--- config.mk ---
export PLATFORM = asap7
export DESIGN_NAME = pic16f84_cycle_sequencer_flat
export DESIGN_NICKNAME = d
export VERILOG_FILES = /design/src/rtl/pic16f84_cycle_sequencer_if.sv /design/src/rtl/pic16f84_cycle_sequencer.sv /design/src/flat_wrapper.sv
export SDC_FILE = /design/constraint.sdc
export NUM_CORES = 1
export LEC_CHECK = 0
export BUFFER_PORTS_ARGS = -buffer_cell BUFx2_ASAP7_75t_R
export CORE_MARGIN = 2
export CORE_UTILIZATION = 54
export CORNER = TC
export DETAILED_ROUTE_END_ITERATION = 12
export PLACE_DENSITY = 0.85
export SYNTH_ARGS = -nofsm -noshare
export SYNTH_HDL_FRONTEND = slang
export SYNTH_SLANG_ARGS = --single-unit
--- constraint.sdc ---
# times in ps, capacitances in fF
create_clock -name clk -period 330 [get_ports clk]
set_clock_uncertainty 15 [all_clocks]
set_input_delay 16.5 -clock clk [delete_from_list [all_inputs] [get_ports clk]]
set_output_delay 16.5 -clock clk [all_outputs]
set_load 3 [all_outputs]
--- src/rtl/pic16f84_cycle_sequencer_if.sv ---
// Signal bundle between the PIC16F84 cycle sequencer and its neighbours: phase strobes,
// program ROM fetch, redirect requests from the execute unit and the pipeline outputs.
interface pic16f84_cycle_sequencer_if #(
  parameter int unsigned PC_WIDTH    = 13,
  parameter int unsigned INSTR_WIDTH = 14
);
  logic                   q1;
  logic                   q2;
  logic                   q3;
  logic                   q4;
  logic                   hold;
  logic [INSTR_WIDTH-1:0] prog_data;
  logic                   branch_req;
  logic [PC_WIDTH-1:0]    branch_target;
  logic                   skip_req;
  logic                   irq_req;
  logic [PC_WIDTH-1:0]    pc;
  logic [INSTR_WIDTH-1:0] ir;
  logic                   ir_valid;
  logic                   irq_ack;
  logic [PC_WIDTH-1:0]    ret_pc;
  logic                   phase_err;

  // The sequencer is the master: it consumes strobes/requests and drives the fetch side.
  modport master (
    input  q1, q2, q3, q4, hold, prog_data, branch_req, branch_target, skip_req, irq_req,
    output pc, ir, ir_valid, irq_ack, ret_pc, phase_err
  );

  modport slave (
    output q1, q2, q3, q4, hold, prog_data, branch_req, branch_target, skip_req, irq_req,
    input  pc, ir, ir_valid, irq_ack, ret_pc, phase_err
  );
endinterface

--- src/rtl/pic16f84_cycle_sequencer.sv ---
// PIC16F84 instruction-cycle sequencer: two-stage fetch/execute pipeline driven by Q1..Q4
// strobes, owning the PC, fetch buffer and IR, with branch/interrupt/skip redirects on Q4.
module pic16f84_cycle_sequencer #(
  parameter int unsigned         PC_WIDTH    = 13,
  parameter int unsigned         INSTR_WIDTH = 14,
  parameter logic [PC_WIDTH-1:0] RESET_VEC   = 'h000,
  parameter logic [PC_WIDTH-1:0] IRQ_VEC     = 'h004
) (
  input  logic                          clk,
  input  logic                          rst,
  pic16f84_cycle_sequencer_if.master    bus
);

  typedef enum logic [1:0] {
    EV_NONE,
    EV_Q1,
    EV_Q4,
    EV_MULTI
  } phase_ev_e;

  phase_ev_e              w_ev;
  logic [3:0]             w_strobes;

  logic [PC_WIDTH-1:0]    r_pc,        w_pc_nxt;
  logic [INSTR_WIDTH-1:0] r_ir,        w_ir_nxt;
  logic                   r_ir_valid,  w_ir_valid_nxt;
  logic [INSTR_WIDTH-1:0] r_fetch_buf, w_fetch_buf_nxt;
  logic                   r_fetch_valid, w_fetch_valid_nxt;
  logic                   r_irq_ack,   w_irq_ack_nxt;
  logic [PC_WIDTH-1:0]    r_ret_pc,    w_ret_pc_nxt;
  logic                   r_phase_err, w_phase_err_nxt;

  assign w_strobes = {bus.q1, bus.q2, bus.q3, bus.q4};

  // Q2/Q3 belong to the execute unit, so they decode to no sequencer action.
  always_comb begin
    w_ev = EV_NONE;
    if (!bus.hold) begin
      if ($countones(w_strobes) > 1) w_ev = EV_MULTI;
      else if (bus.q1)               w_ev = EV_Q1;
      else if (bus.q4)               w_ev = EV_Q4;
    end
  end

  // NOTE: every next-state signal takes its hold value first, so no path leaves it unassigned
  // and no latch is inferred.
  always_comb begin
    w_pc_nxt          = r_pc;
    w_ir_nxt          = r_ir;
    w_ir_valid_nxt    = r_ir_valid;
    w_fetch_buf_nxt   = r_fetch_buf;
    w_fetch_valid_nxt = r_fetch_valid;
    w_irq_ack_nxt     = r_irq_ack;
    w_ret_pc_nxt      = r_ret_pc;
    w_phase_err_nxt   = r_phase_err;

    case (w_ev)
      EV_MULTI: w_phase_err_nxt = 1'b1;
      EV_Q1: begin
        w_ir_nxt       = r_fetch_buf;
        w_ir_valid_nxt = r_fetch_valid;
        w_irq_ack_nxt  = 1'b0;
      end
      EV_Q4: begin
        // Redirects only come from a live instruction; a flushed cycle always fetches.
        if (r_ir_valid && bus.branch_req) begin
          w_pc_nxt          = bus.branch_target;
          w_fetch_valid_nxt = 1'b0;
        end else if (r_ir_valid && bus.irq_req) begin
          w_ret_pc_nxt      = r_pc;
          w_pc_nxt          = IRQ_VEC;
          w_fetch_valid_nxt = 1'b0;
          w_irq_ack_nxt     = 1'b1;
        end else begin
          w_fetch_buf_nxt   = bus.prog_data;
          w_fetch_valid_nxt = !(r_ir_valid && bus.skip_req);
          w_pc_nxt          = r_pc + PC_WIDTH'(1);
        end
      end
      default: ;
    endcase
  end

  // NOTE: sequential state uses non-blocking assignments so all registers update together
  // from the values present before the edge.
  always_ff @(posedge clk) begin
    if (rst) begin
      r_pc          <= RESET_VEC;
      r_ir          <= '0;
      r_ir_valid    <= 1'b0;
      r_fetch_buf   <= '0;
      r_fetch_valid <= 1'b0;
      r_irq_ack     <= 1'b0;
      r_ret_pc      <= '0;
      r_phase_err   <= 1'b0;
    end else begin
      r_pc          <= w_pc_nxt;
      r_ir          <= w_ir_nxt;
      r_ir_valid    <= w_ir_valid_nxt;
      r_fetch_buf   <= w_fetch_buf_nxt;
      r_fetch_valid <= w_fetch_valid_nxt;
      r_irq_ack     <= w_irq_ack_nxt;
      r_ret_pc      <= w_ret_pc_nxt;
      r_phase_err   <= w_phase_err_nxt;
    end
  end

  assign bus.pc        = r_pc;
  assign bus.ir        = r_ir;
  assign bus.ir_valid  = r_ir_valid;
  assign bus.irq_ack   = r_irq_ack;
  assign bus.ret_pc    = r_ret_pc;
  assign bus.phase_err = r_phase_err;

endmodule

--- src/flat_wrapper.sv ---
// flat-port wrapper written by rule: the top's interface ports become plain ports
module pic16f84_cycle_sequencer_flat 
#(
  parameter int unsigned         PC_WIDTH    = 13,
  parameter int unsigned         INSTR_WIDTH = 14,
  parameter logic [PC_WIDTH-1:0] RESET_VEC   = 'h000,
  parameter logic [PC_WIDTH-1:0] IRQ_VEC     = 'h004
)
  (clk, rst, bus_q1, bus_q2, bus_q3, bus_q4, bus_hold, bus_prog_data, bus_branch_req, bus_branch_target, bus_skip_req, bus_irq_req, bus_pc, bus_ir, bus_ir_valid, bus_irq_ack, bus_ret_pc, bus_phase_err);
  pic16f84_cycle_sequencer_if #(.PC_WIDTH(PC_WIDTH), .INSTR_WIDTH(INSTR_WIDTH)) bus_i ();
  input  logic clk;
  input  logic rst;
  input wire logic [$bits(bus_i.q1)-1:0] bus_q1;
  input wire logic [$bits(bus_i.q2)-1:0] bus_q2;
  input wire logic [$bits(bus_i.q3)-1:0] bus_q3;
  input wire logic [$bits(bus_i.q4)-1:0] bus_q4;
  input wire logic [$bits(bus_i.hold)-1:0] bus_hold;
  input wire logic [$bits(bus_i.prog_data)-1:0] bus_prog_data;
  input wire logic [$bits(bus_i.branch_req)-1:0] bus_branch_req;
  input wire logic [$bits(bus_i.branch_target)-1:0] bus_branch_target;
  input wire logic [$bits(bus_i.skip_req)-1:0] bus_skip_req;
  input wire logic [$bits(bus_i.irq_req)-1:0] bus_irq_req;
  output wire logic [$bits(bus_i.pc)-1:0] bus_pc;
  output wire logic [$bits(bus_i.ir)-1:0] bus_ir;
  output wire logic [$bits(bus_i.ir_valid)-1:0] bus_ir_valid;
  output wire logic [$bits(bus_i.irq_ack)-1:0] bus_irq_ack;
  output wire logic [$bits(bus_i.ret_pc)-1:0] bus_ret_pc;
  output wire logic [$bits(bus_i.phase_err)-1:0] bus_phase_err;
  assign bus_i.q1 = bus_q1;
  assign bus_i.q2 = bus_q2;
  assign bus_i.q3 = bus_q3;
  assign bus_i.q4 = bus_q4;
  assign bus_i.hold = bus_hold;
  assign bus_i.prog_data = bus_prog_data;
  assign bus_i.branch_req = bus_branch_req;
  assign bus_i.branch_target = bus_branch_target;
  assign bus_i.skip_req = bus_skip_req;
  assign bus_i.irq_req = bus_irq_req;
  assign bus_pc = bus_i.pc;
  assign bus_ir = bus_i.ir;
  assign bus_ir_valid = bus_i.ir_valid;
  assign bus_irq_ack = bus_i.irq_ack;
  assign bus_ret_pc = bus_i.ret_pc;
  assign bus_phase_err = bus_i.phase_err;
  pic16f84_cycle_sequencer #(.PC_WIDTH(PC_WIDTH), .INSTR_WIDTH(INSTR_WIDTH), .RESET_VEC(RESET_VEC), .IRQ_VEC(IRQ_VEC)) u_core (.clk(clk), .rst(rst), .bus(bus_i));
endmodule
==> impl_results.rst, run 1 <==
.. list-table::
   :header-rows: 1

   * - Metric
     - Value
   * - Run status
     - complete, no violations
   * - Most common cell after layout, fill and taps aside
     - BUFx2_ASAP7_75t_R
   * - Setup repair after global routing missed its margin
     - no
   * - Top delay family on crit path
     - compound AO/OA/AOI/OAI gates
   * - Remaining global-route overflow
     - 0
   * - Reported max-cap violation count
     - 0
   * - Type of the most critical hold path
     - in -> reg
   * - Proportion of layout cells with a drive suffix above 1
     - 52.9%
   * - Min Tclk post-route
     - 306 ps
   * - Setup total negative slack
     - 0 ps
   * - Detail-routed via count per cell
     - 6.64
   * - IO buf count
     - 79
   * - Pin count of the biggest net entering global routing
     - 52
   * - Core Area
     - 71.0 um^2
   * - Final nets
     - 491
   * - TritonCTS clock tree
     - done
   * - Area added between synthesis and finish
     - 32.1%
   * - Sort of element at the start of the critical path
     - flop
   * - Longest Clk Path Bufs
     - 2
   * - Area of the multi-input gates
     - 18.6 um^2
   * - Share of the core filled with cells in the final layout
     - 74.0%
   * - Non-filler instance count after layout
     - 521
   * - Final Setup Violations
     - 0
   * - Setup Fix Bufs, Post-CTS
     - 0
   * - Global-route wire length before repair
     - 1570 um
   * - Worst slew margin relative to its limit
     - 56.6%
   * - Required time of the critical path
     - 380 ps
   * - Total number of yosys warnings
     - 1
   * - I/O pin cnt
     - 80
   * - Cell count after placement
     - 433
   * - Cells traversed along the worst timing path
     - INVx2, AO211x2, NAND2x1, OA211x2, BUFx2
   * - Hold Buf Count CTS
     - 70
   * - Maximum cell stage delay along the critical path
     - 90 ps
   * - Floorplan row count
     - 31
   * - Number of DRC violations after detailed-routing iteration 0
     - 171
   * - Worst Max-Slew Pin Slew
     - 139 ps
   * - Vias in the first global route
     - 3207
   * - Library cell contributing the largest single delay on the critical path
     - AO211x2_ASAP7_75t_R
   * - Global Route Usage Sum
     - 7.47%
   * - Post-DRT Antenna Nets
     - 0
   * - Starting density of the core
     - 56.0%
   * - Antenna diode instance count
     - 0
   * - Storage cell area
     - 16.9 um^2
   * - Buf+Inv Stages, Crit Path
     - 2
   * - Worst R2R Start
     - u_core.bus.ir_valid$_SDFFE_PP0P_
   * - DRC violation count after routing
     - 0
   * - Hold_ws
     - 2.81 ps
   * - Lkg Pwr
     - 0.0512 uW
   * - Die area
     - 158 um^2
   * - Die Width
     - 12.6 um
   * - Average cell area after synthesis
     - 0.128 um^2
   * - Crit path kind
     - reg -> reg
   * - Cell area after synthesis
     - 39.8 um^2
   * - Number of buffers created by CTS
     - 9
   * - Hold path start
     - bus_branch_target[9]
   * - Crit. Startpoint
     - u_core.bus.ir_valid$_SDFFE_PP0P_
   * - Sequential fraction of the synthesis area
     - 42.5%
   * - Timing-limited maximum frequency
     - 3270 MHz
   * - Count of different cell masters after synthesis
     - 31
   * - Clock slew at the register clock pins of the worst setup and hold paths
     - 35 ps
   * - Latest clock arrival within the worst-skew pair
     - 64 ps
   * - Overall routed net length
     - 997 um
   * - RD Place Congestion
     - 0.540
   * - H-tree Lvls
     - 3
   * - Final HPWL DP
     - 655 um
   * - Fill count
     - 334
   * - Final Hold Violating Endpoints
     - 0
   * - Via total after detailed routing
     - 3462
   * - Largest fanout on the critical path
     - 30
   * - Cell at the root of the clock tree
     - BUFx2_ASAP7_75t_R
   * - Number of synthesized register bits
     - 58
   * - Net count of the mapped netlist
     - 347
   * - Data arrival, critical path
     - 356 ps
   * - Critical Path Sink Type
     - flop
   * - Power per unit of standard cell area
     - 7630 mW/mm^2
   * - Most frequent cells in the layout
     - BUFx2_ASAP7_75t_R (160), DFFHQNx1_ASAP7_75t_R (58), INVx1_ASAP7_75t_R (53), OA211x2_ASAP7_75t_R (48), NAND2x1_ASAP7_75t_R (45)
   * - Max Slew Vio Count
     - 0
   * - Crit share post-route
     - 92.6%
   * - First-pass DRT Iterations
     - 5
   * - Peak VDD IR
     - 2100 uV
   * - Detail-routed net length per standard cell
     - 1.91 um
   * - Post-Synthesis Cells
     - 310
   * - Clock sink total
     - 58
   * - Post-cts gate resize count
     - 0
   * - Height of the chip
     - 12.6 um
[worst paths after layout]
path / slack [ps] / endpoint / depth (start not counted)
setup reg to reg: 24 / u_core.r_fetch_buf[5]$_SDFFE_PP0P_ / 5
hold / removal: 3 / u_core.bus.pc[9]$_SDFFE_PP0P_ / 4
hold reg to reg: 44 / u_core.r_fetch_valid$_SDFFE_PP0P_ / 1
setup / recovery: 24 / u_core.r_fetch_buf[5]$_SDFFE_PP0P_ / 5
[cell type report]
class,count,share of cell area [%]
clock buffers,9,1.25
clock inverters,7,1.61
inverters,54,4.52
well taps,62,3.44
multi-input cells,177,35.4
flip-flops and latches,58,32.2
repair buffers,154,21.6
[layer usage]
metal / track usage (%) / vias up / wire length [um]
M7: 0.251 / - / 3
M6: 0 / 2 / 0
M5: 3.07 / 2 / 54
M1: - / 1361 / -
M3: 14.3 / 303 / 465
M2: 16.2 / 1730 / 350
M4: 2.75 / 64 / 123
[sequential cells by signal, indices dropped and copies added (netlist names)]
signal                count
u_core.bus.ir            14
u_core.r_fetch_buf       14
u_core.bus.pc            13
u_core.bus.ret_pc        13
u_core.bus.ir_valid       1
u_core.bus.irq_ack        1
u_core.bus.phase_err      1
u_core.r_fetch_valid      1
[worst register-to-register path: stages, from the launching register on]
cell,delay (ps)
DFFHQNx1_ASAP7_75t_R,77
INVx2_ASAP7_75t_R,34
AO211x2_ASAP7_75t_R,91
NAND2x1_ASAP7_75t_R,29
OA211x2_ASAP7_75t_R,42
BUFx2_ASAP7_75t_R,20
[stage by stage]
step / setup WS (ps) / cell area, um^2 / total power (uW)
6_report: 24.4 / 52.5 / 401
2_1_floorplan: 76.4 / 39.8 / 253
5_1_grt: 20.7 / 52.5 / 411
3_3_place_gp: 53.8 / 45.8 / 267
3_5_place_dp: 53.0 / 45.8 / 267
4_1_cts: 32.1 / 52.4 / 400
[cell usage after synthesis]
library cell | instances | area share (%)
AND3x1_ASAP7_75t_R | 3 | 0.66
AND4x1_ASAP7_75t_R | 3 | 0.77
INVx2_ASAP7_75t_R | 1 | 0.15
BUFx12f_ASAP7_75t_R | 1 | 0.66
OA21x2_ASAP7_75t_R | 9 | 2.3
INVx1_ASAP7_75t_R | 53 | 5.8
BUFx2_ASAP7_75t_R | 18 | 3.3
OR5x1_ASAP7_75t_R | 2 | 0.59
BUFx6f_ASAP7_75t_R | 2 | 0.73
OAI21x1_ASAP7_75t_R | 1 | 0.29
NAND2x1_ASAP7_75t_R | 45 | 9.9
AO211x2_ASAP7_75t_R | 1 | 0.59
OR4x2_ASAP7_75t_R | 1 | 0.29
OA22x2_ASAP7_75t_R | 1 | 0.37
OA211x2_ASAP7_75t_R | 48 | 14
AO32x1_ASAP7_75t_R | 9 | 2.6
AOI211x1_ASAP7_75t_R | 1 | 0.44
OR2x2_ASAP7_75t_R | 4 | 0.88
AO221x1_ASAP7_75t_R | 3 | 1.1
NOR3x1_ASAP7_75t_R | 2 | 0.81
DFFHQNx1_ASAP7_75t_R | 58 | 43
AND2x2_ASAP7_75t_R | 4 | 0.88
AO21x1_ASAP7_75t_R | 9 | 2.0
AO33x2_ASAP7_75t_R | 1 | 0.37
AND5x1_ASAP7_75t_R | 4 | 1.2
NOR2x1_ASAP7_75t_R | 8 | 1.8
AOI221x1_ASAP7_75t_R | 1 | 0.51
OR3x1_ASAP7_75t_R | 9 | 2.0
OR4x1_ASAP7_75t_R | 5 | 1.3
XNOR2x2_ASAP7_75t_R | 2 | 0.81
MAJx2_ASAP7_75t_R | 1 | 0.33
[where the power goes]
part | internal, uW | switching, uW | total, uW
registers | 213 | 4.04 | 217
clock network | 39.1 | 91.4 | 131
logic | 28.7 | 24.2 | 53.0
[logic make-up after synthesis]
family                     share of synthesized area [%]
and+or+nand+nor                                     21.0
AOI/OAI and AO/OA                                   24.7
DFF                                                 42.5
buffers and inverters                               10.7
xor gates and xnor gates                           0.807
adders and majority gates                          0.330
No activity file was read; power rests on OpenSTA's default activity.
==> run 2: changes to the inputs <==
--- a/config.mk
+++ b/config.mk
@@ -5,12 +5,14 @@
 export SDC_FILE = /design/constraint.sdc
 export NUM_CORES = 1
 export LEC_CHECK = 0
+export ABC_AREA = 1
 export BUFFER_PORTS_ARGS = -buffer_cell BUFx2_ASAP7_75t_R
+export CAP_MARGIN = 20
 export CORE_MARGIN = 2
 export CORE_UTILIZATION = 54
 export CORNER = TC
 export DETAILED_ROUTE_END_ITERATION = 12
-export PLACE_DENSITY = 0.85
+export PLACE_DENSITY = 0.84
 export SYNTH_ARGS = -nofsm -noshare
 export SYNTH_HDL_FRONTEND = slang
 export SYNTH_SLANG_ARGS = --single-unit
==> run 2 against run 1 <==
Power shrank 3.6%; critical endpoint is now u_core.r_fetch_buf[11]$_SDFFE_PP0P_; critical path type unchanged; cell count grew 5.2%; global-route usage shrank 0.41 points.
==> impl_results.rst, run 2 <==
.. list-table::
   :header-rows: 1

   * - Metric
     - Value
   * - Final HPWL DP
     - 655 um (about the same)
   * - Most frequent cells after synthesis
     - AOI21x1_ASAP7_75t_R (60), DFFHQNx1_ASAP7_75t_R (58), INVx1_ASAP7_75t_R (54), OA21x2_ASAP7_75t_R (42), AO21x1_ASAP7_75t_R (22) (was DFFHQNx1_ASAP7_75t_R (58), INVx1_ASAP7_75t_R (53), OA211x2_ASAP7_75t_R (48), NAND2x1_ASAP7_75t_R (45), BUFx2_ASAP7_75t_R (18))
   * - Hold_ws
     - 1.31 ps (was 2.81 ps)
   * - Final nets
     - 518 (was 491)
   * - Die area
     - 162 um^2 (was 158 um^2)
   * - Worst reg-to-reg path cell count
     - 5 (unchanged)
   * - Data arrival, critical path
     - 317 ps (was 356 ps)
   * - Worst R2R Start
     - u_core.bus.ir_valid$_SDFFE_PP0P_ (unchanged)
   * - Run status
     - complete, no violations (unchanged)
   * - Type of the most critical hold path
     - in -> reg (unchanged)
   * - Worst Setup Slack post-DPL
     - 62.0 ps (was 53.0 ps)
   * - Net count of the mapped netlist
     - 362 (was 347)
   * - I/O pin cnt
     - 80 (unchanged)
   * - Final Worst Setup Slack
     - 50.0 ps (was 24.4 ps)
   * - Async set-reset flop share out of synthesis
     - 0% (unchanged)
   * - Worst setup slack for register-to-register paths
     - 50 ps (was 24 ps)
   * - Proportion of layout cells with a drive suffix above 1
     - 47.9% (was 52.9%)
   * - RD Place Congestion
     - 0.557 (was 0.540)
   * - Setup repair after global routing missed its margin
     - no (unchanged)
   * - Worst slew margin relative to its limit
     - 72.8% (was 56.6%)
   * - Termination of the worst setup path
     - u_core.r_fetch_buf[11]$_SDFFE_PP0P_ (was u_core.r_fetch_buf[5]$_SDFFE_PP0P_)
   * - Post-Synthesis Cells
     - 325 (was 310)
   * - Height of the chip
     - 12.7 um (was 12.6 um)
   * - Overall routed net length
     - 936 um (was 997 um)
   * - Pin count of the biggest net entering global routing
     - 28 (was 52)
   * - Worst reg2reg endpoint
     - u_core.r_fetch_buf[11]$_SDFFE_PP0P_ (was u_core.r_fetch_buf[5]$_SDFFE_PP0P_)
   * - DRC violation count after routing
     - 0 (unchanged)
   * - Crit. Startpoint
     - u_core.bus.ir_valid$_SDFFE_PP0P_ (unchanged)
   * - Clock slew at the register clock pins of the worst setup and hold paths
     - 35 ps (about the same)
   * - Die Width
     - 12.7 um (was 12.6 um)
   * - Critical Path Sink Type
     - flop (unchanged)
   * - Area added between synthesis and finish
     - 32.8% (was 32.1%)
   * - Share of the synthesized area in the top cell type
     - 41.2% (was 42.5%)
   * - Post-detailed-placement cell area
     - 47.4 um^2 (was 45.8 um^2)
   * - Cell area after synthesis
     - 41.0 um^2 (was 39.8 um^2)
   * - Most common cell after layout, fill and taps aside
     - BUFx2_ASAP7_75t_R (unchanged)
   * - Longest Clk Path Bufs
     - 2 (unchanged)
   * - H-tree Lvls
     - 3 (unchanged)
   * - Design Area, Final
     - 54.5 um^2 (was 52.5 um^2)
   * - Sequential fraction of the synthesis area
     - 41.2% (was 42.5%)
   * - Global Route Usage Sum
     - 7.05% (was 7.47%)
   * - Sort of element at the start of the critical path
     - flop (unchanged)
   * - Peak VDD IR
     - 2770 uV (was 2100 uV)
   * - Number of buffers created by CTS
     - 9 (unchanged)
   * - Cell at the root of the clock tree
     - BUFx2_ASAP7_75t_R (unchanged)
   * - Power per unit of standard cell area
     - 7090 mW/mm^2 (was 7630 mW/mm^2)
   * - Timing-limited maximum frequency
     - 3570 MHz (was 3270 MHz)
   * - Vias in the first global route
     - 3157 (was 3207)
   * - Top_reg_cell synth
     - DFFHQNx1_ASAP7_75t_R (unchanged)
   * - Worst Max-Slew Pin Slew
     - 87.0 ps (was 139 ps)
   * - Dominant cell type by area after synthesis
     - DFFHQNx1_ASAP7_75t_R (unchanged)
   * - Final Hold Violating Endpoints
     - 0 (unchanged)
   * - Antenna diode instance count
     - 0 (unchanged)
   * - Leading cell type by number of instances after synthesis
     - AOI21x1_ASAP7_75t_R (was DFFHQNx1_ASAP7_75t_R)
   * - Via total after detailed routing
     - 3300 (was 3462)
   * - Largest fanout on the critical path
     - 19 (was 30)
   * - Latest clock arrival within the worst-skew pair
     - 64 ps (about the same)
   * - Lkg Pwr
     - 0.0539 uW (was 0.0512 uW)
   * - First-pass DRT Iterations
     - 2 (was 5)
   * - Share of the core filled with cells in the final layout
     - 75.4% (was 74.0%)
   * - Required time of the critical path
     - 367 ps (was 380 ps)
   * - Crit path kind
     - reg -> reg (unchanged)
   * - Floorplan row count
     - 31 (unchanged)
   * - Remaining global-route overflow
     - 0 (unchanged)
   * - Post-DRT Antenna Nets
     - 0 (unchanged)
   * - Ranking of synthesized cells by area
     - DFFHQNx1_ASAP7_75t_R (41%), AOI21x1_ASAP7_75t_R (17%), OA21x2_ASAP7_75t_R (10%) (was DFFHQNx1_ASAP7_75t_R (43%), OA211x2_ASAP7_75t_R (14%), NAND2x1_ASAP7_75t_R (9.9%))
   * - Crit share post-route
     - 84.8% (was 92.6%)
   * - Global-route wire length before repair
     - 1500 um (was 1570 um)
   * - Max Slew Vio Count
     - 0 (unchanged)
   * - Count of different cell masters after synthesis
     - 27 (was 31)
   * - Core Area
     - 72.3 um^2 (was 71.0 um^2)
   * - TritonCTS clock tree
     - done (unchanged)
   * - Number of DRC violations after detailed-routing iteration 0
     - 57 (was 171)
   * - IO buf count
     - 79 (unchanged)
   * - Final Setup Violations
     - 0 (unchanged)
   * - Most frequent cells in the layout
     - BUFx2_ASAP7_75t_R (167), AOI21x1_ASAP7_75t_R (60), DFFHQNx1_ASAP7_75t_R (58), INVx1_ASAP7_75t_R (54), OA21x2_ASAP7_75t_R (42) (was BUFx2_ASAP7_75t_R (160), DFFHQNx1_ASAP7_75t_R (58), INVx1_ASAP7_75t_R (53), OA211x2_ASAP7_75t_R (48), NAND2x1_ASAP7_75t_R (45))
   * - Starting density of the core
     - 56.8% (was 56.0%)
   * - Reported max-cap violation count
     - 0 (unchanged)
   * - Detail-routed via count per cell
     - 6.02 (was 6.64)
   * - Number of synthesized register bits
     - 58 (unchanged)
   * - Average cell area after synthesis
     - 0.126 um^2 (was 0.128 um^2)
   * - Clock sink total
     - 58 (unchanged)
   * - Total number of yosys warnings
     - 1 (unchanged)
   * - Setup total negative slack
     - 0 ps (unchanged)
   * - Min Tclk post-route
     - 280 ps (was 306 ps)
   * - Detail-routed net length per standard cell
     - 1.71 um (was 1.91 um)
[run 2: cell types whose count changed after synthesis, moves of 10 or more]
cell and change:
OA211x2_ASAP7_75t_R -48, BUFx2_ASAP7_75t_R -12, AOI21x1_ASAP7_75t_R +60, OA21x2_ASAP7_75t_R +33, NAND2x1_ASAP7_75t_R -29, NOR2x1_ASAP7_75t_R +10, AO21x1_ASAP7_75t_R +13
[run 2: repair_timing]
action / 4_1_cts / 5_1_grt
endpoints found under the hold margin: 35 / 3
hold buffers: 76 / 3
resized for setup: 0 / 0
setup buffers: 0 / 0
[run 2: stage by stage]
stage | total power, uW | std cells
3_3_place_gp | 253 | 453
2_1_floorplan | 242 | 325
5_1_grt | 396 | 548
6_report | 387 | 548
4_1_cts | 385 | 545
3_5_place_dp | 253 | 453
[run 2: critical path, cell delays in order (launching register included)]
cell and delay (ps):
DFFHQNx1_ASAP7_75t_R 72, AO21x2_ASAP7_75t_R 46, NAND2x2_ASAP7_75t_R 44, BUFx6f_ASAP7_75t_R 40, OA21x2_ASAP7_75t_R 27, BUFx2_ASAP7_75t_R 17
[run 2: logic make-up after synthesis]
kind of cell / share of synthesized area (%)
AO/OA/AOI/OAI: 34.2
buffers and inverters: 10.6
AND/OR/NAND/NOR: 13.6
flip-flops: 41.2
XOR/XNOR: 0.391
[run 2: per-layer routing]
| layer | up-vias | share of wire (%) | GRT usage (%) | routed length (um) |
|---|---|---|---|---|
| M2 | 1663 | 35 | 14.1 | 331 |
| M5 | 2 | 5.7 | 3.41 | 53 |
| M4 | 59 | 10 | 2.48 | 95 |
| M3 | 205 | 49 | 14.4 | 455 |
| M7 | - | 0 | 0 | 0 |
| M1 | 1369 | - | - | - |
| M6 | 2 | 0 | 0 | 0 |
[run 2: worst min path at each step]
stage / start / to / slack (ps) / depth (start not counted)
after floorplan: bus_branch_target[3] / u_core.bus.pc[3]$_SDFFE_PP0P_ / 10 / 2
after global placement: bus_branch_target[3] / u_core.bus.pc[3]$_SDFFE_PP0P_ / 29 / 3
after detailed placement: bus_branch_target[3] / u_core.bus.pc[3]$_SDFFE_PP0P_ / 29 / 3
after CTS: bus_branch_req / u_core.bus.pc[5]$_SDFFE_PP0P_ / 1 / 5
after global routing: bus_prog_data[2] / u_core.r_fetch_buf[2]$_SDFFE_PP0P_ / 0.1 / 5
final: bus_branch_req / u_core.bus.pc[5]$_SDFFE_PP0P_ / 1 / 5
[run 2: area by class of cell]
| class | count | area (um^2) |
|---|---|---|
| well taps | 62 | 1.81 |
| clock buffers | 9 | 0.656 |
| repair buffers | 164 | 12.2 |
| flip-flops and latches | 58 | 16.9 |
| clock inverters | 7 | 0.656 |
| fillers | 367 | 17.8 |
| multi-input cells | 191 | 19.8 |
| inverters | 57 | 2.54 |
[run 2: report_power, final]
group	internal, uW	switching (uW)	leakage, uW	total [uW]
Sequential	210	2.32	0.0127	213
Combinational	23.2	20.9	0.0397	44.2
Clock	39.1	90.5	0.00141	130
==> run 3: changes to the inputs <==
--- a/config.mk
+++ b/config.mk
@@ -9,10 +9,10 @@
 export BUFFER_PORTS_ARGS = -buffer_cell BUFx2_ASAP7_75t_R
 export CAP_MARGIN = 20
 export CORE_MARGIN = 2
-export CORE_UTILIZATION = 54
+export CORE_UTILIZATION = 49
 export CORNER = TC
 export DETAILED_ROUTE_END_ITERATION = 12
-export PLACE_DENSITY = 0.84
+export PLACE_DENSITY = 0.81
 export SYNTH_ARGS = -nofsm -noshare
 export SYNTH_HDL_FRONTEND = slang
 export SYNTH_SLANG_ARGS = --single-unit
==> constraint.sdc (replaced) <==
# times in ps, capacitances in fF
create_clock -name clk -period 230 [get_ports clk]
set_clock_uncertainty 15 [all_clocks]
set_input_delay 11.5 -clock clk [delete_from_list [all_inputs] [get_ports clk]]
set_output_delay 11.5 -clock clk [all_outputs]
set_load 3 [all_outputs]
==> run 3 against run 2 <==
Count of clock-buffer cells in the layout rose by 4; critical path depth rose by 1; the run now ends with negative setup slack unresolved; die area rose by 6.9%.
==> impl_results.rst, run 3 (synthesized netlist as in run 2, its figures left out) <==
.. list-table::
   :header-rows: 1

   * - Metric
     - Value
   * - Run status
     - complete, but fails checks (was complete, no violations)
   * - Violations in the final reports
     - negative setup slack
   * - Cell at the root of the clock tree
     - BUFx2_ASAP7_75t_R (unchanged)
   * - Peak VDD IR
     - 3500 uV (was 2770 uV)
   * - Required time of the critical path
     - 266 ps (was 367 ps)
   * - Crit share post-route
     - 108% (was 84.8%)
   * - Pin count of the biggest net entering global routing
     - 28 (unchanged)
   * - Starting density of the core
     - 50.8% (was 56.8%)
   * - Buf+Inv Stages, Crit Path
     - 2 (unchanged)
   * - Clock sink total
     - 58 (unchanged)
   * - Detail-routed via count per cell
     - 6.15 (was 6.02)
   * - Core Area
     - 80.8 um^2 (was 72.3 um^2)
   * - Final Worst Setup Slack
     - -18.4 ps (was 50.0 ps)
   * - TritonCTS clock tree
     - done (unchanged)
   * - H-tree Lvls
     - 3 (unchanged)
   * - Sort of element at the start of the critical path
     - flop (unchanged)
   * - Remaining global-route overflow
     - 0 (unchanged)
   * - Library cell contributing the largest single delay on the critical path
     - DFFHQNx1_ASAP7_75t_R (unchanged)
   * - Reported max-cap violation count
     - 0 (unchanged)
   * - Worst slew margin relative to its limit
     - 69.3% (was 72.8%)
   * - IO buf count
     - 79 (unchanged)
   * - First-pass DRT Iterations
     - 4 (was 2)
   * - Crit path kind
     - reg -> reg (unchanged)
   * - Detail-routed net length per standard cell
     - 1.84 um (was 1.71 um)
   * - Overall routed net length
     - 1100 um (was 936 um)
   * - Die Width
     - 13.2 um (was 12.7 um)
   * - Floorplan row count
     - 33 (was 31)
   * - Clock slew at the register clock pins of the worst setup and hold paths
     - 35 ps (about the same)
   * - Data arrival, critical path
     - 284 ps (was 317 ps)
   * - Area of the multi-input gates
     - 20.4 um^2 (was 19.8 um^2)
   * - Setup total negative slack
     - -275 ps (was 0 ps)
   * - Final Setup Violations
     - 33 (was 0)
   * - Number of buffers created by CTS
     - 9 (unchanged)
   * - Area added between synthesis and finish
     - 46.6% (was 32.8%)
   * - Proportion of layout cells with a drive suffix above 1
     - 55.1% (was 47.9%)
   * - Design Area, Final
     - 60.2 um^2 (was 54.5 um^2)
   * - Timing-limited maximum frequency
     - 4030 MHz (was 3570 MHz)
   * - Type of the most critical hold path
     - in -> reg (unchanged)
   * - Hold_ws
     - 2.52 ps (was 1.31 ps)
   * - Worst Max-Slew Pin Slew
     - 98.2 ps (was 87.0 ps)
   * - DRC violation count after routing
     - 0 (unchanged)
   * - Fill count
     - 374 (was 367)
   * - Storage cell area
     - 16.9 um^2 (about the same)
   * - Cells traversed along the worst timing path
     - BUFx3, OR3x1, OR3x2, BUFx10, AOI21x1, OA21x2 (was AO21x2, NAND2x2, BUFx6f, OA21x2, BUFx2)
   * - Max Slew Vio Count
     - 0 (unchanged)
   * - Global-route wire length before repair
     - 1620 um (was 1500 um)
   * - Top delay family on crit path
     - simple AND/OR/NAND/NOR gates (was compound AO/OA/AOI/OAI gates)
   * - Height of the chip
     - 13.2 um (was 12.7 um)
   * - Most common cell after layout, fill and taps aside
     - BUFx2_ASAP7_75t_R (unchanged)
   * - Vias in the first global route
     - 3356 (was 3157)
   * - Post-DRT Antenna Nets
     - 0 (unchanged)
   * - Min Tclk post-route
     - 248 ps (was 280 ps)
   * - Number of DRC violations after detailed-routing iteration 0
     - 61 (was 57)
   * - I/O pin cnt
     - 80 (unchanged)
   * - Antenna diode instance count
     - 0 (unchanged)
   * - RD Place Congestion
     - 0.546 (was 0.557)
   * - Global Route Usage Sum
     - 7.12% (was 7.05%)
   * - Final HPWL DP
     - 714 um (was 655 um)
   * - Final Hold Violating Endpoints
     - 0 (unchanged)
   * - Longest Clk Path Bufs
     - 2 (unchanged)
   * - Power per unit of standard cell area
     - 10200 mW/mm^2 (was 7090 mW/mm^2)
   * - Die area
     - 173 um^2 (was 162 um^2)
   * - Largest fanout on the critical path
     - 7 (was 19)
   * - Latest clock arrival within the worst-skew pair
     - 65 ps (was 64 ps)
   * - Setup repair after global routing missed its margin
     - yes (was no)
   * - Via total after detailed routing
     - 3663 (was 3300)
   * - Critical Path Sink Type
     - flop (unchanged)
   * - Post-detailed-placement cell area
     - 50.1 um^2 (was 47.4 um^2)
   * - Share of the core filled with cells in the final layout
     - 74.5% (was 75.4%)
   * - Lkg Pwr
     - 0.0647 uW (was 0.0539 uW)
   * - Final nets
     - 563 (was 518)
   * - Worst setup slack for register-to-register paths
     - -18 ps (was 50 ps)
   * - Most frequent cells in the layout
     - BUFx2_ASAP7_75t_R (170), AOI21x1_ASAP7_75t_R (60), DFFHQNx1_ASAP7_75t_R (57), INVx1_ASAP7_75t_R (47), OA21x2_ASAP7_75t_R (42) (was BUFx2_ASAP7_75t_R (167), AOI21x1_ASAP7_75t_R (60), DFFHQNx1_ASAP7_75t_R (58), INVx1_ASAP7_75t_R (54), OA21x2_ASAP7_75t_R (42))
   * - Maximum cell stage delay along the critical path
     - 59 ps (was 72 ps)
run 3: cell count changes in the layout (fill, tap and decap cells not counted), sizes merged:
cell | previous run | this run
INV | 64 | 59
NAND2 | 18 | 19
BUF | 173 | 221
run 3: timing repair:
| action | in CTS | in global routing |
|---|---|---|
| cloned | 0 | 6 |
| setup buffers | 2 | 9 |
| pin swaps | 8 | 13 |
| setup endpoints to repair | 6 | 44 |
| hold endpoints to repair | 35 | 9 |
| hold buffers | 76 | 9 |
| resized for setup | 8 | 25 |
run 3: final timing paths:
check,startpoint,to,cells after the start
worst min-delay path,bus_prog_data[6],u_core.r_fetch_buf[6]$_SDFFE_PP0P_,5
worst max register to register,u_core.bus.ir_valid$_SDFFE_PP0P_,u_core.bus.ret_pc[3]$_SDFFE_PP0P_,6
worst min register to register,u_core.r_fetch_buf[9]$_SDFFE_PP0P_,u_core.bus.ir[9]$_SDFFE_PP0P_,1
worst max-delay path,u_core.bus.ir_valid$_SDFFE_PP0P_,u_core.bus.ret_pc[3]$_SDFFE_PP0P_,6
run 3: report_power, final:
group          internal [uW]  switching (uW)  leakage (uW)  total [uW]
clock network            116             114       0.00205         230
registers                302            3.02        0.0128         305
logic                   41.5            34.4        0.0499        75.9
total                    460             152        0.0647         611
run 3: final cells by class:
cell class	instances	area share [%]
Clock buffer	13	2.45
Clock inverter	2	0.291
Multi-Input combinational cell	192	33.8
Timing Repair Buffer	208	27.7
Inverter	57	4.46
Tap cell	66	3.20
Sequential cell	58	28.1
run 3: through the flow:
stage | instances | power, uW | setup slack [ps]
after detailed placement | 480 | 367 | -4.08
after CTS | 573 | 605 | -10.8
after global placement | 480 | 367 | -0.724
after floorplan | 325 | 348 | -10.5
after global routing | 596 | 623 | -23.4
final | 596 | 611 | -18.4
run 3: worst min-delay path, cell delays in order:
cell and delay, ps:
BUFx2_ASAP7_75t_R 15, BUFx2_ASAP7_75t_R 18, BUFx2_ASAP7_75t_R 17, BUFx2_ASAP7_75t_R 17, OA21x2_ASAP7_75t_R 23
run 3: per-layer routing:
metal / track usage, % / vias up / wire length (um)
M4: 2.90 / 64 / 112
M5: 3.11 / 0 / 54
M3: 14.8 / 245 / 552
M6: 0 / 0 / 0
M1: - / 1459 / -
M2: 13.8 / 1895 / 376
M7: 0 / - / 0
